### src/rtl/wb_stage.sv
// Writeback stage: a single pipeline register between MEM and the regfile write port,
// with load formatting, load-fault flagging, EX forwarding and a retired-instruction counter.
module wb_stage #(
   parameter int XLEN      = 32,
   parameter int CNT_WIDTH = 64
) (
   input  logic                 clk,
   input  logic                 rst_n,
   input  logic                 mem_valid,
   output logic                 mem_ready,
   input  logic [4:0]           mem_rd,
   input  logic                 mem_rd_wen,
   input  logic                 mem_is_load,
   input  logic [2:0]           mem_ld_funct3,
   input  logic [1:0]           mem_addr_lo,
   input  logic [XLEN-1:0]      mem_alu_result,
   input  logic [XLEN-1:0]      mem_load_word,
   input  logic                 hold_i,
   input  logic                 flush_i,
   output logic                 rf_wen,
   output logic [4:0]           rf_waddr,
   output logic [XLEN-1:0]      rf_wdata,
   output logic                 fwd_valid,
   output logic [4:0]           fwd_rd,
   output logic [XLEN-1:0]      fwd_data,
   output logic                 ld_err_o,
   output logic [CNT_WIDTH-1:0] instret_o
);

   logic                 valid_q;
   logic [4:0]           rd_q;
   logic                 wen_q;
   logic [XLEN-1:0]      data_q;
   logic                 err_q;
   logic [CNT_WIDTH-1:0] instret_q;

   logic                 commit;
   logic                 capture;
   logic                 ld_fault;
   logic [7:0]           ld_byte;
   logic [15:0]          ld_half;
   logic [XLEN-1:0]      ld_data;
   logic [XLEN-1:0]      cap_data;

   // Handshake: an entry moves from MEM into the stage on a clock edge where
   // mem_valid & mem_ready & !flush_i; the held entry retires (commit) on any edge
   // where it is valid and hold_i is low. mem_ready never depends on mem_valid.
   assign commit    = valid_q & ~hold_i & rst_n;
   assign mem_ready = ~valid_q | ~hold_i;
   assign capture   = mem_valid & mem_ready & ~flush_i;

   always_comb begin
      ld_byte  = 8'h00;
      ld_half  = mem_addr_lo[1] ? mem_load_word[31:16] : mem_load_word[15:0];
      ld_data  = '0;
      ld_fault = 1'b0;
      case (mem_addr_lo)
         2'd0:    ld_byte = mem_load_word[7:0];
         2'd1:    ld_byte = mem_load_word[15:8];
         2'd2:    ld_byte = mem_load_word[23:16];
         default: ld_byte = mem_load_word[31:24];
      endcase
      case (mem_ld_funct3)
         3'b000: ld_data = {{(XLEN-8){ld_byte[7]}}, ld_byte};
         3'b001: begin
            ld_data  = {{(XLEN-16){ld_half[15]}}, ld_half};
            ld_fault = mem_addr_lo[0];
         end
         3'b010: begin
            ld_data  = mem_load_word;
            ld_fault = (mem_addr_lo != 2'd0);
         end
         3'b100: ld_data = {{(XLEN-8){1'b0}}, ld_byte};
         3'b101: ld_data = {{(XLEN-16){1'b0}}, ld_half};
         default: ld_fault = 1'b1;
      endcase
      if (!mem_is_load)
         cap_data = mem_alu_result;
      else if (ld_fault)
         cap_data = '0;
      else
         cap_data = ld_data;
   end

   always_ff @(posedge clk) begin
      if (!rst_n) begin
         valid_q   <= 1'b0;
         rd_q      <= 5'd0;
         wen_q     <= 1'b0;
         data_q    <= '0;
         err_q     <= 1'b0;
         instret_q <= '0;
      end else begin
         err_q <= capture & mem_is_load & ld_fault;
         if (commit)
            instret_q <= instret_q + CNT_WIDTH'(1);
         if (capture) begin
            valid_q <= 1'b1;
            rd_q    <= mem_rd;
            wen_q   <= mem_rd_wen & ~(mem_is_load & ld_fault);
            data_q  <= cap_data;
         end else if (commit) begin
            valid_q <= 1'b0;
         end
      end
   end

   // Address and data are forced to zero when not writing: the regfile bypass
   // matches on address alone.
   assign rf_wen    = commit & wen_q & (rd_q != 5'd0);
   assign rf_waddr  = rf_wen ? rd_q : 5'd0;
   assign rf_wdata  = rf_wen ? data_q : '0;
   assign fwd_valid = valid_q & wen_q & (rd_q != 5'd0);
   assign fwd_rd    = rd_q;
   assign fwd_data  = data_q;
   assign ld_err_o  = err_q;
   assign instret_o = instret_q;

endmodule

### config.mk
export PLATFORM = ihp-sg13g2
export DESIGN_NAME = wb_stage
export DESIGN_NICKNAME = d
export VERILOG_FILES = /design/src/rtl/wb_stage.sv
export SDC_FILE = /design/constraint.sdc
export NUM_CORES = 1
export LEC_CHECK = 0
export CAP_MARGIN = 30
export CORE_AREA = 20 20 219 173
export DETAILED_ROUTE_END_ITERATION = 16
export DIE_AREA = 0 0 239 193
export DONT_BUFFER_PORTS = 1
export GPL_ROUTABILITY_DRIVEN = 0
export MAX_ROUTING_LAYER = Metal4
export PLACE_DENSITY_LB_ADDON = 0.2
export SETUP_SLACK_MARGIN = 0.1
export SLEW_MARGIN = 20
export SYNTH_ARGS = -nofsm -noshare
export SYNTH_HDL_FRONTEND = slang
export SYNTH_SLANG_ARGS = --single-unit
### constraint.sdc
create_clock -name clk -period 1.72 [get_ports clk]
set_clock_uncertainty 0.15 [all_clocks]
set_input_delay 0.258 -clock clk [delete_from_list [all_inputs] [get_ports clk]]
set_output_delay 0.258 -clock clk [all_outputs]
set_load 0.01 [all_outputs]
### ihp-sg13g2_excerpts/config.mk
# Some lines of ihp-sg13g2/config.mk
# A value set with ?= is a default, which the design's own settings replace.
export DONT_USE_CELLS += \
sg13g2_lgcp_1 \
sg13g2_sighold \
sg13g2_slgcp_1 \
sg13g2_dfrbp_2
export IO_PLACER_V ?= Metal2
export IO_PLACER_H ?= Metal3
export CORE_MARGIN ?= 17.5
export PLACE_DENSITY ?= 0.65
export MIN_ROUTING_LAYER    ?= Metal2
export MAX_ROUTING_LAYER    ?= Metal5
### ihp-sg13g2_excerpts/tech.lef
# Some lines of ihp-sg13g2/lef/sg13g2_tech.lef
LAYER Metal1
  TYPE ROUTING ;
  DIRECTION HORIZONTAL ;
  PITCH 0.42 ;
  WIDTH 0.16 ;
END Metal1
LAYER Metal2
  TYPE ROUTING ;
  DIRECTION VERTICAL ;
  PITCH 0.48 ;
  WIDTH 0.20 ;
END Metal2
LAYER Metal3
  TYPE ROUTING ;
  DIRECTION HORIZONTAL ;
  PITCH 0.42 ;
  WIDTH 0.20 ;
END Metal3
LAYER Metal4
  TYPE ROUTING ;
  DIRECTION VERTICAL ;
  PITCH 0.48 ;
  WIDTH 0.20 ;
END Metal4
LAYER Metal5
  TYPE ROUTING ;
  DIRECTION HORIZONTAL ;
  PITCH 0.42 ;
  WIDTH 0.20 ;
END Metal5
# Some lines of ihp-sg13g2/lef/sg13g2_stdcell.lef
SITE CoreSite
  CLASS CORE ;
  SIZE 0.48 BY 3.78 ;
END CoreSite
### ihp-sg13g2_excerpts/setRC.tcl
# Some lines of ihp-sg13g2/setRC.tcl
# kohm/um and pF/um, for estimates until the routed wires are extracted.
set_layer_rc -layer Metal2 -resistance 2.53519E-03 -capacitance 1.69121E-04
set_layer_rc -layer Metal3 -resistance 1.54329E-03 -capacitance 1.82832E-04
set_layer_rc -layer Metal4 -resistance 6.31424E-04 -capacitance 1.66454E-04
set_layer_rc -layer Metal5 -resistance 6.84051E-04 -capacitance 8.57431E-05
set_wire_rc -signal -resistance 2.07259E-03 -capacitance 1.73072E-04
set_wire_rc -clock -resistance 2.48603E-03 -capacitance 1.44812E-04
### ihp-sg13g2_excerpts/cells.lib
/* Excerpt of the cell library that the flow read, with its values unchanged. Cells: for some kinds
   of gate, the type with the most instances after synthesis. Some cells of the worst setup path
   after layout are included. Some of that path's arcs have their delay table, with only the index
   points near the path's slews and loads. Other cells, attributes and tables are omitted. */
/* ihp-sg13g2/lib/sg13g2_stdcell_typ_1p20V_25C.lib */
library (sg13g2_stdcell_typ_1p20V_25C) {
  delay_model : table_lookup;
  capacitive_load_unit (1,pf);
  leakage_power_unit : "1pW";
  time_unit : "1ns";
  voltage_unit : "1V";
  input_threshold_pct_fall : 50;
  input_threshold_pct_rise : 50;
  nom_temperature : 25;
  nom_voltage : 1.2;
  output_threshold_pct_fall : 50;
  output_threshold_pct_rise : 50;
  slew_lower_threshold_pct_fall : 20;
  slew_lower_threshold_pct_rise : 20;
  slew_upper_threshold_pct_fall : 80;
  slew_upper_threshold_pct_rise : 80;
  operating_conditions (sg13g2_stdcell_typ_1p20V_25C) {
    process : 1;
    temperature : 25;
    voltage : 1.2;
  }
  lu_table_template (TIMING_DELAY_7x7ds1) {
    variable_1 : input_net_transition;
    variable_2 : total_output_net_capacitance;
  }
  cell (sg13g2_and2_1) {
    area : 9.072;
    cell_leakage_power : 137.61;
    pin (X) {
      direction : "output";
      function : "(A*B)";
    }
    pin (A) {
      direction : "input";
      capacitance : 0.00254256;
    }
    pin (B) {
      direction : "input";
      capacitance : 0.00253612;
    }
  }
  cell (sg13g2_and3_2) {
    area : 12.7008;
    pin (X) {
      direction : "output";
      function : "(A*B*C)";
      timing () {
        related_pin : "C";
        timing_sense : positive_unate;
        timing_type : combinational;
        cell_fall (TIMING_DELAY_7x7ds1) {
          index_1 ("0.0186, 0.0966");
          index_2 ("0.001, 0.0468, 0.078");
          values ( \
            "0.0819688, 0.148998, 0.184927", \
            "0.122864, 0.19063, 0.226637" \
          );
        }
      }
    }
    pin (A) {
      direction : "input";
      capacitance : 0.00255446;
    }
    pin (B) {
      direction : "input";
      capacitance : 0.00252396;
    }
    pin (C) {
      direction : "input";
      capacitance : 0.00252784;
    }
  }
  cell (sg13g2_buf_1) {
    area : 7.2576;
    pin (X) {
      direction : "output";
      function : "A";
      timing () {
        related_pin : "A";
        timing_sense : positive_unate;
        timing_type : combinational;
        cell_fall (TIMING_DELAY_7x7ds1) {
          index_1 ("0.0186, 0.0966, 0.174");
          index_2 ("0.001, 0.0234, 0.039");
          values ( \
            "0.0526983, 0.107891, 0.142774", \
            "0.0854813, 0.142136, 0.177085", \
            "0.105421, 0.163464, 0.198522" \
          );
        }
      }
    }
    pin (A) {
      direction : "input";
      capacitance : 0.00226339;
    }
  }
  cell (sg13g2_dfrbpq_1) {
    area : 48.9888;
    cell_leakage_power : 510.516;
    pin (Q) {
      direction : "output";
      function : "IQ";
    }
    pin (CLK) {
      direction : "input";
      capacitance : 0.00276968;
    }
    pin (D) {
      direction : "input";
      capacitance : 0.00141962;
    }
    pin (RESET_B) {
      direction : "input";
      capacitance : 0.00508666;
    }
    ff (IQ,IQN) {
      clear : "RESET_B'";
      clocked_on : "CLK";
      next_state : "D";
    }
  }
  cell (sg13g2_dfrbpq_2) {
    area : 50.8032;
    pin (Q) {
      direction : "output";
      function : "IQ";
      timing () {
        related_pin : "CLK";
        timing_sense : non_unate;
        timing_type : rising_edge;
        cell_fall (TIMING_DELAY_7x7ds1) {
          index_1 ("0.0186, 0.0966, 0.174");
          index_2 ("0.001, 0.0468");
          values ( \
            "0.166796, 0.229169", \
            "0.204373, 0.266674", \
            "0.229688, 0.291984" \
          );
        }
      }
    }
    pin (CLK) {
      direction : "input";
      capacitance : 0.00277906;
    }
    pin (D) {
      direction : "input";
      capacitance : 0.00142328;
    }
    pin (RESET_B) {
      direction : "input";
      capacitance : 0.00513072;
    }
    ff (IQ,IQN) {
      clear : "RESET_B'";
      clocked_on : "CLK";
      next_state : "D";
    }
  }
  cell (sg13g2_nand2b_1) {
    area : 9.072;
    pin (Y) {
      direction : "output";
      function : "!(!A_N*B)";
      timing () {
        related_pin : "B";
        timing_sense : negative_unate;
        timing_type : combinational;
        cell_fall (TIMING_DELAY_7x7ds1) {
          index_1 ("0.0966, 0.174");
          index_2 ("0.001, 0.0234");
          values ( \
            "0.0611691, 0.167966", \
            "0.0754259, 0.198831" \
          );
        }
      }
    }
    pin (A_N) {
      direction : "input";
      capacitance : 0.00224218;
    }
    pin (B) {
      direction : "input";
      capacitance : 0.00302537;
    }
  }
  cell (sg13g2_nor2_1) {
    area : 7.2576;
    cell_leakage_power : 82.9235;
    pin (Y) {
      direction : "output";
      function : "!(A+B)";
    }
    pin (A) {
      direction : "input";
      capacitance : 0.00304068;
    }
    pin (B) {
      direction : "input";
      capacitance : 0.00291906;
    }
  }
  cell (sg13g2_nor4_2) {
    area : 21.7728;
    pin (Y) {
      direction : "output";
      function : "!(A+B+C+D)";
      timing () {
        related_pin : "B";
        timing_sense : negative_unate;
        timing_type : combinational;
        cell_rise (TIMING_DELAY_7x7ds1) {
          index_1 ("0.0186, 0.0966");
          index_2 ("0.001, 0.0468");
          values ( \
            "0.106402, 0.381209", \
            "0.131772, 0.407908" \
          );
        }
      }
    }
    pin (A) {
      direction : "input";
      capacitance : 0.00575888;
    }
    pin (B) {
      direction : "input";
      capacitance : 0.00571716;
    }
    pin (C) {
      direction : "input";
      capacitance : 0.00567206;
    }
    pin (D) {
      direction : "input";
      capacitance : 0.00553397;
    }
  }
  cell (sg13g2_o21ai_1) {
    area : 9.072;
    cell_leakage_power : 126.64;
    pin (Y) {
      direction : "output";
      function : "!((A1+A2)*B1)";
    }
    pin (A1) {
      direction : "input";
      capacitance : 0.00337155;
    }
    pin (A2) {
      direction : "input";
      capacitance : 0.0033406;
    }
    pin (B1) {
      direction : "input";
      capacitance : 0.00320963;
    }
  }
}
**Word-level counts from Yosys, hierarchy flattened**

Index checks and enable logic that the tools add are counted.
W data, S select, Z words.

- Register bits after elaboration: 104
- Output and inout port bits: 142

- Add/subtract/negate cells: 1
- Eq/ne operators: 6
- Muxes and demuxes: 10
- Bitwise operators: 17
- Reduce and logical (&&, ||, !) cells: 6

Operator list:

| operator | count |
|---|---|
| $pmux W32 S5 | 1 |
| $mux W32 | 3 |
| $add A64 B1 Y64 const B | 1 |
| $pmux W8 S3 | 1 |
| $mux W16 | 1 |
| $and A1 B1 Y1 | 12 |
| $eq A3 B3 Y1 const B | 2 |
| $mux W5 | 1 |
| $reduce_bool A5 Y1 | 1 |
| $not A1 Y1 | 4 |
| $reduce_bool A2 Y1 | 2 |
| $eq A3 B1 Y1 const B | 1 |
| $eq A3 B2 Y1 const B | 1 |
| $logic_not A3 Y1 | 1 |
| $pmux W1 S3 | 1 |
| $reduce_or A3 Y1 | 1 |
| $eq A2 B1 Y1 const B | 1 |
| $eq A2 B2 Y1 const B | 1 |
| $logic_not A2 Y1 | 1 |
| $mux W1 | 2 |
| $or A1 B1 Y1 | 1 |

**Depth between registers and ports, before layout**

- Depth in word-level cells: 6
- Depth in mapped cells: 9
- Depth with buffers taken out: 5

**Worst setup path before layout**

Ideal clock, no wire load.

- Path kind: reg-to-reg
- Start: reg instret_q[14], in the netlist instret_o[14]
- End: reg instret_q[62], in the netlist instret_o[62]
- Data arrival time: 1.302 ns
- Data required time: 1.448 ns
- Setup slack: 0.146 ns
- Cell stages (with the launch flop): 9
- Buffers on the path: 3
- Period minus slack after synthesis: 1.574 ns
- Path through: dfrbpq_1 -> and4_1 -> buf_8 -> and4_1 -> buf_8 -> nand3_1 -> buf_4 -> nor4_2 -> mux2_1

- Longest elaborated chain between the ends: 1

RTL lines:

| item | RTL line | RTL |
|---|---|---|
| start: declaration | 35 | `logic [CNT_WIDTH-1:0] instret_q;` |
| start signal: assignment | 96 | `instret_q <= instret_q + CNT_WIDTH'(1);` |
| $add A64 B1 Y64 | 96 |  |

No other way between the ends.
A chain may end at the register's enable or synchronous reset.

**Worst setup path after layout**

- Start: reg rd_q[0], in the netlist fwd_rd[0]
- End: out fwd_valid

- Longest elaborated chain between the ends: 2

RTL lines:

| item | RTL line | RTL |
|---|---|---|
| start: declaration | 31 | `logic [4:0] rd_q;` |
| start signal: assignment | 99 | `rd_q <= mem_rd;` |
| $reduce_bool A5 Y1 | 113 | `assign fwd_valid = valid_q & wen_q & (rd_q != 5'd0);` |
| $and A1 B1 Y1 | 113 |  |
| end: declaration | 23 | `output logic fwd_valid,` |

No other way between the ends.

**The excerpt's cells in the synthesized netlist**

Instances and area:

| cell type | count | total area (um^2) |
|---|---|---|
| dfrbpq_1 | 104 | 5094.8 |
| o21ai_1 | 83 | 753.0 |
| and2_1 | 65 | 589.7 |
| nor2_1 | 64 | 464.5 |
| buf_1 | 43 | 312.1 |
| nand2b_1 | 10 | 90.7 |
| nor4_2 | 7 | 152.4 |
| types not in the excerpt (27) | 389 | 4242.9 |
| all cells | 765 | 11700.1 |

**Cell delays on the worst setup path of the routed design**

Loads are pin plus wire capacitance. Wire resistance can move a delay away from a plain table lookup.

- Path kind: reg-to-output
- Launch clock arrival: 0.3044 ns

Arcs:

| cell type | pins | edges | wire delay to the input (ns) | slew at the input (ns) | load capacitance (pF) | arc delay (ns) |
|---|---|---|---|---|---|---|
| dfrbpq_2 | CLK -> Q | rise -> fall | 0.0000 | 0.0301 | 0.0310 | 0.2128 |
| nor4_2 | B -> Y | fall -> rise | 0.0004 | 0.0599 | 0.0045 | 0.1410 |
| nand2b_1 | B -> Y | rise -> fall | 0.0000 | 0.1028 | 0.0127 | 0.1187 |
| buf_1 | A -> X | fall -> fall | 0.0002 | 0.0910 | 0.0034 | 0.0892 |
| buf_1 | A -> X | fall -> fall | 0.0000 | 0.0232 | 0.0027 | 0.0589 |
| buf_1 | A -> X | fall -> fall | 0.0000 | 0.0191 | 0.0052 | 0.0633 |
| buf_1 | A -> X | fall -> fall | 0.0000 | 0.0256 | 0.0045 | 0.0642 |
| buf_1 | A -> X | fall -> fall | 0.0000 | 0.0238 | 0.0042 | 0.0628 |
| buf_1 | A -> X | fall -> fall | 0.0000 | 0.0231 | 0.0050 | 0.0643 |
| and3_2 | C -> X | fall -> fall | 0.0000 | 0.0251 | 0.0210 | 0.1144 |

- Data arrival time: 1.2954 ns
- Data required time: 1.3120 ns
- Setup slack: 0.0166 ns

==> impl_metrics.csv <==
group,metric,value,unit
pwr,design_power_total,5.89,mW
sta,slew_viol_final,0,
die,taps,0,
placement,io_buffer_count,0,
clock_network,cts_tree,"built",
die,pin_count,223,
synthesis,ys_ff_latch,104,
clock_network,clock_path_buffers,2,
die,dieArea,46100,um^2
outcome,failed_checks,"fanout limit",
critical_path,setup.worst_path.start,"fwd_rd[0]",
global_route,grt_pass1_wl,46600,um
pwr,ir_worst_vdd,5770,uV
die,initial_core_util,0.399,
worst_hold_path,holdPathStages,2,
critical_path,r2r-start,"instret_o[15]",
global_route,grt_overflow_total,0,
global_route,antenna_found_initial,0,
die,std_cell_rows,39,
critical_path,ff2ff_setup_slack,0.18,ns
sta,clock.fmax,0.587,GHz
synthesis,synthCells,765,
final_layout,drive_gt1_frac,0.114,
job,maxCapViolations,0,
worst_hold_path,min_from,"rst_n",
clock_network,clk_pin_slew_worst_paths,0.03,ns
synthesis,ys_seq_area_frac,0.435,
placement,place_hpwl,24600,um
critical_path,cp_data_required_time,1.31,ns
clock_network,clock_tree.root_cell,"buf_8",
clock_network,numCtsBuffers,17,
route,vias_per_cell,6.21,
route,drc,0,
synthesis,ys_types,34,
global_route,grt_pass1_vias,6243,
final_layout,diodes,0,
synthesis,synth_warnings,1,
route,drtAntennaViolNets,0,
critical_path,arrival,1.30,ns
route,first_iter_violations,353,
route,routed_wl,31000,um
final_layout,mostFrequentLayoutCells,"buf_1 (112), tiehi (104), dfrbpq_1 (91)",
final_layout,area_growth,23.6,%
critical_path,worstSetupPathType,"reg2out",
global_route,grt_max_degree,29,
die,core_area,29300,um^2
critical_path,worstSetupStartpointType,"flip-flop",
critical_path,crit_fanout,4,
sta,hold_viol_final,0,
sta,drv_fanout,1,
global_route,gr-usage-all-layers,0.123,
synthesis,synth_area,11700,um^2
route,first_pass_iters,4,
final_layout,final_cell_area,14500,um^2
clock_network,clkSinkCount,104,
final_layout,final_common_cell,"buf_1",
placement,post_dp_cell_area,12700,um^2
worst_hold_path,min_to,"instret_o[62]",
die,dieHeight,193,um
placement,pre_cts_slack,0.0139,ns
sta,setup_viol,0,
route,wl_per_cell,31.2,um
clock_network,clk_latency,0.30,ns
sta,slew_headroom,0.857,
sta,fin_ws,0.0166,ns
clock_network,h-tree-depth,4,
sta,hold_slack,0.0139,ns
sta,finalCritPeriodShare,0.990,
pwr,leakage,1010,nW
critical_path,regToRegEndpoint,"instret_o[32]",
worst_hold_path,worstHoldPathType,"in2reg",
outcome,status,"complete, but fails checks",
route,vias,6169,
critical_path,cp-end-kind,"output port",
pwr,power_density,407,nW/um^2
die,fp.dieW,239,um
sta,rsz0062_at_grt,"true",
critical_path,rr_worst_depth,7,
sta,tightestPinTransition,0.357,ns
synthesis,avgSynthCellArea,15.3,um^2
final_layout,fin_nets,1069,
sta,period_minus_slack,1.70,ns
-- what timing repair did --
action / 4_1_cts / 5_1_grt
cloned: 0 / 0
hold buffers: 27 / 0
gates resized for setup: 27 / 40
endpoints found under the setup margin: 65 / 70
setup buffers: 11 / 14
hold endpoints to repair: 41 / 0
pin swaps: 5 / 12
-- synthesized netlist by cell type --
| master | n | area, um^2 |
|---|---|---|
| nor4_2 | 7 | 152 |
| a21oi_2 | 2 | 29.0 |
| buf_4 | 5 | 72.6 |
| a221oi_1 | 15 | 218 |
| dfrbpq_1 | 104 | 5090 |
| nand2b_1 | 10 | 90.7 |
| mux2_1 | 32 | 581 |
| or2_1 | 2 | 18.1 |
| nand4_1 | 18 | 196 |
| inv_1 | 28 | 152 |
| nand3_1 | 28 | 254 |
| and3_1 | 6 | 76.2 |
| xor2_1 | 13 | 189 |
| or3_1 | 16 | 203 |
| nor2b_1 | 23 | 209 |
| and4_1 | 8 | 116 |
| buf_8 | 4 | 94.3 |
| buf_1 | 43 | 312 |
| buf_2 | 12 | 109 |
| nor3_2 | 8 | 131 |
| nand3b_1 | 2 | 25.4 |
| a21o_1 | 1 | 12.7 |
| nor2_2 | 1 | 10.9 |
| nand2_1 | 43 | 312 |
| nor3_1 | 14 | 127 |
| and2_1 | 65 | 590 |
| nor4_1 | 4 | 43.5 |
| tiehi | 1 | 7.26 |
| o21ai_1 | 83 | 753 |
| a22oi_1 | 26 | 282 |
| a21oi_1 | 63 | 572 |
| nor2_1 | 64 | 464 |
| xnor2_1 | 13 | 189 |
| or4_1 | 1 | 14.5 |
-- final cells by class --
cell class / instances / area, um^2
fillers: 1688 / 14800
multi-input cells: 568 / 5970
flip-flops and latches: 104 / 5120
repair buffers: 165 / 1670
tie cells: 104 / 755
clock buffers: 17 / 749
inverters: 28 / 154
clock inverters: 8 / 43.5
-- how the worst max path moves through the flow --
stage | cells after the start | slack [ns] | to
finish | 9 | 0.02 | fwd_valid
CTS | 7 | 0.006 | rf_wdata[10]
global route | 7 | -0.07 | rf_wdata[31]
global placement | 6 | 0.08 | instret_o[63]
floorplan | 8 | 0.15 | instret_o[62]
detailed placement | 6 | 0.01 | instret_o[45]
-- state kept, by name, summed over array words and instances (netlist names) --
name	cells
fwd_rd	5
valid_q	1
ld_err_o	1
instret_o	64
fwd_data	32
wen_q	1
-- report_power, final --
group	switching [mW]	internal [mW]	total, mW
registers	0.0507	3.34	3.39
clock network	0.739	1.41	2.15
logic	0.204	0.142	0.346
total	0.994	4.89	5.89
-- routing by layer --
metal	global-route usage	routed length (um)
Metal2	0.216	15800
Metal3	0.146	14500
Metal4	0.000772	729
Metal5	-	0
-- logic make-up (layout without fill, tap and decap cells) --
group | after synthesis | after routing | synth area share
AND/OR/NAND/NOR | 320 | 320 | 0.259
AO/OA/AOI/OAI | 190 | 190 | 0.159
flip-flops | 104 | 104 | 0.435
buffers and inverters | 92 | 218 | 0.0633
multiplexers | 32 | 32 | 0.0496
XOR/XNOR | 26 | 26 | 0.0323
other | 1 | 104 | 0.000620
-- metrics by stage --
| stage | TNS [ns] | std cells | util |
|---|---|---|---|
| after floorplan | 0 | 868 | - |
| after global placement | 0 | 912 | 0.435 |
| after detailed placement | 0 | 912 | 0.435 |
| after CTS | 0 | 975 | 0.484 |
| after global routing | -1.17 | 994 | 0.494 |
| final | 0 | 994 | 0.494 |
-- worst max-delay path, cell delays in order, from the launching register on --
cell and delay, ns:
dfrbpq_2 0.21, nor4_2 0.14, nand2b_1 0.12, buf_1 0.09, buf_1 0.06, buf_1 0.06, buf_1 0.06, buf_1 0.06
buf_1 0.06, and3_2 0.11
Power figures use the tool's default switching activity.
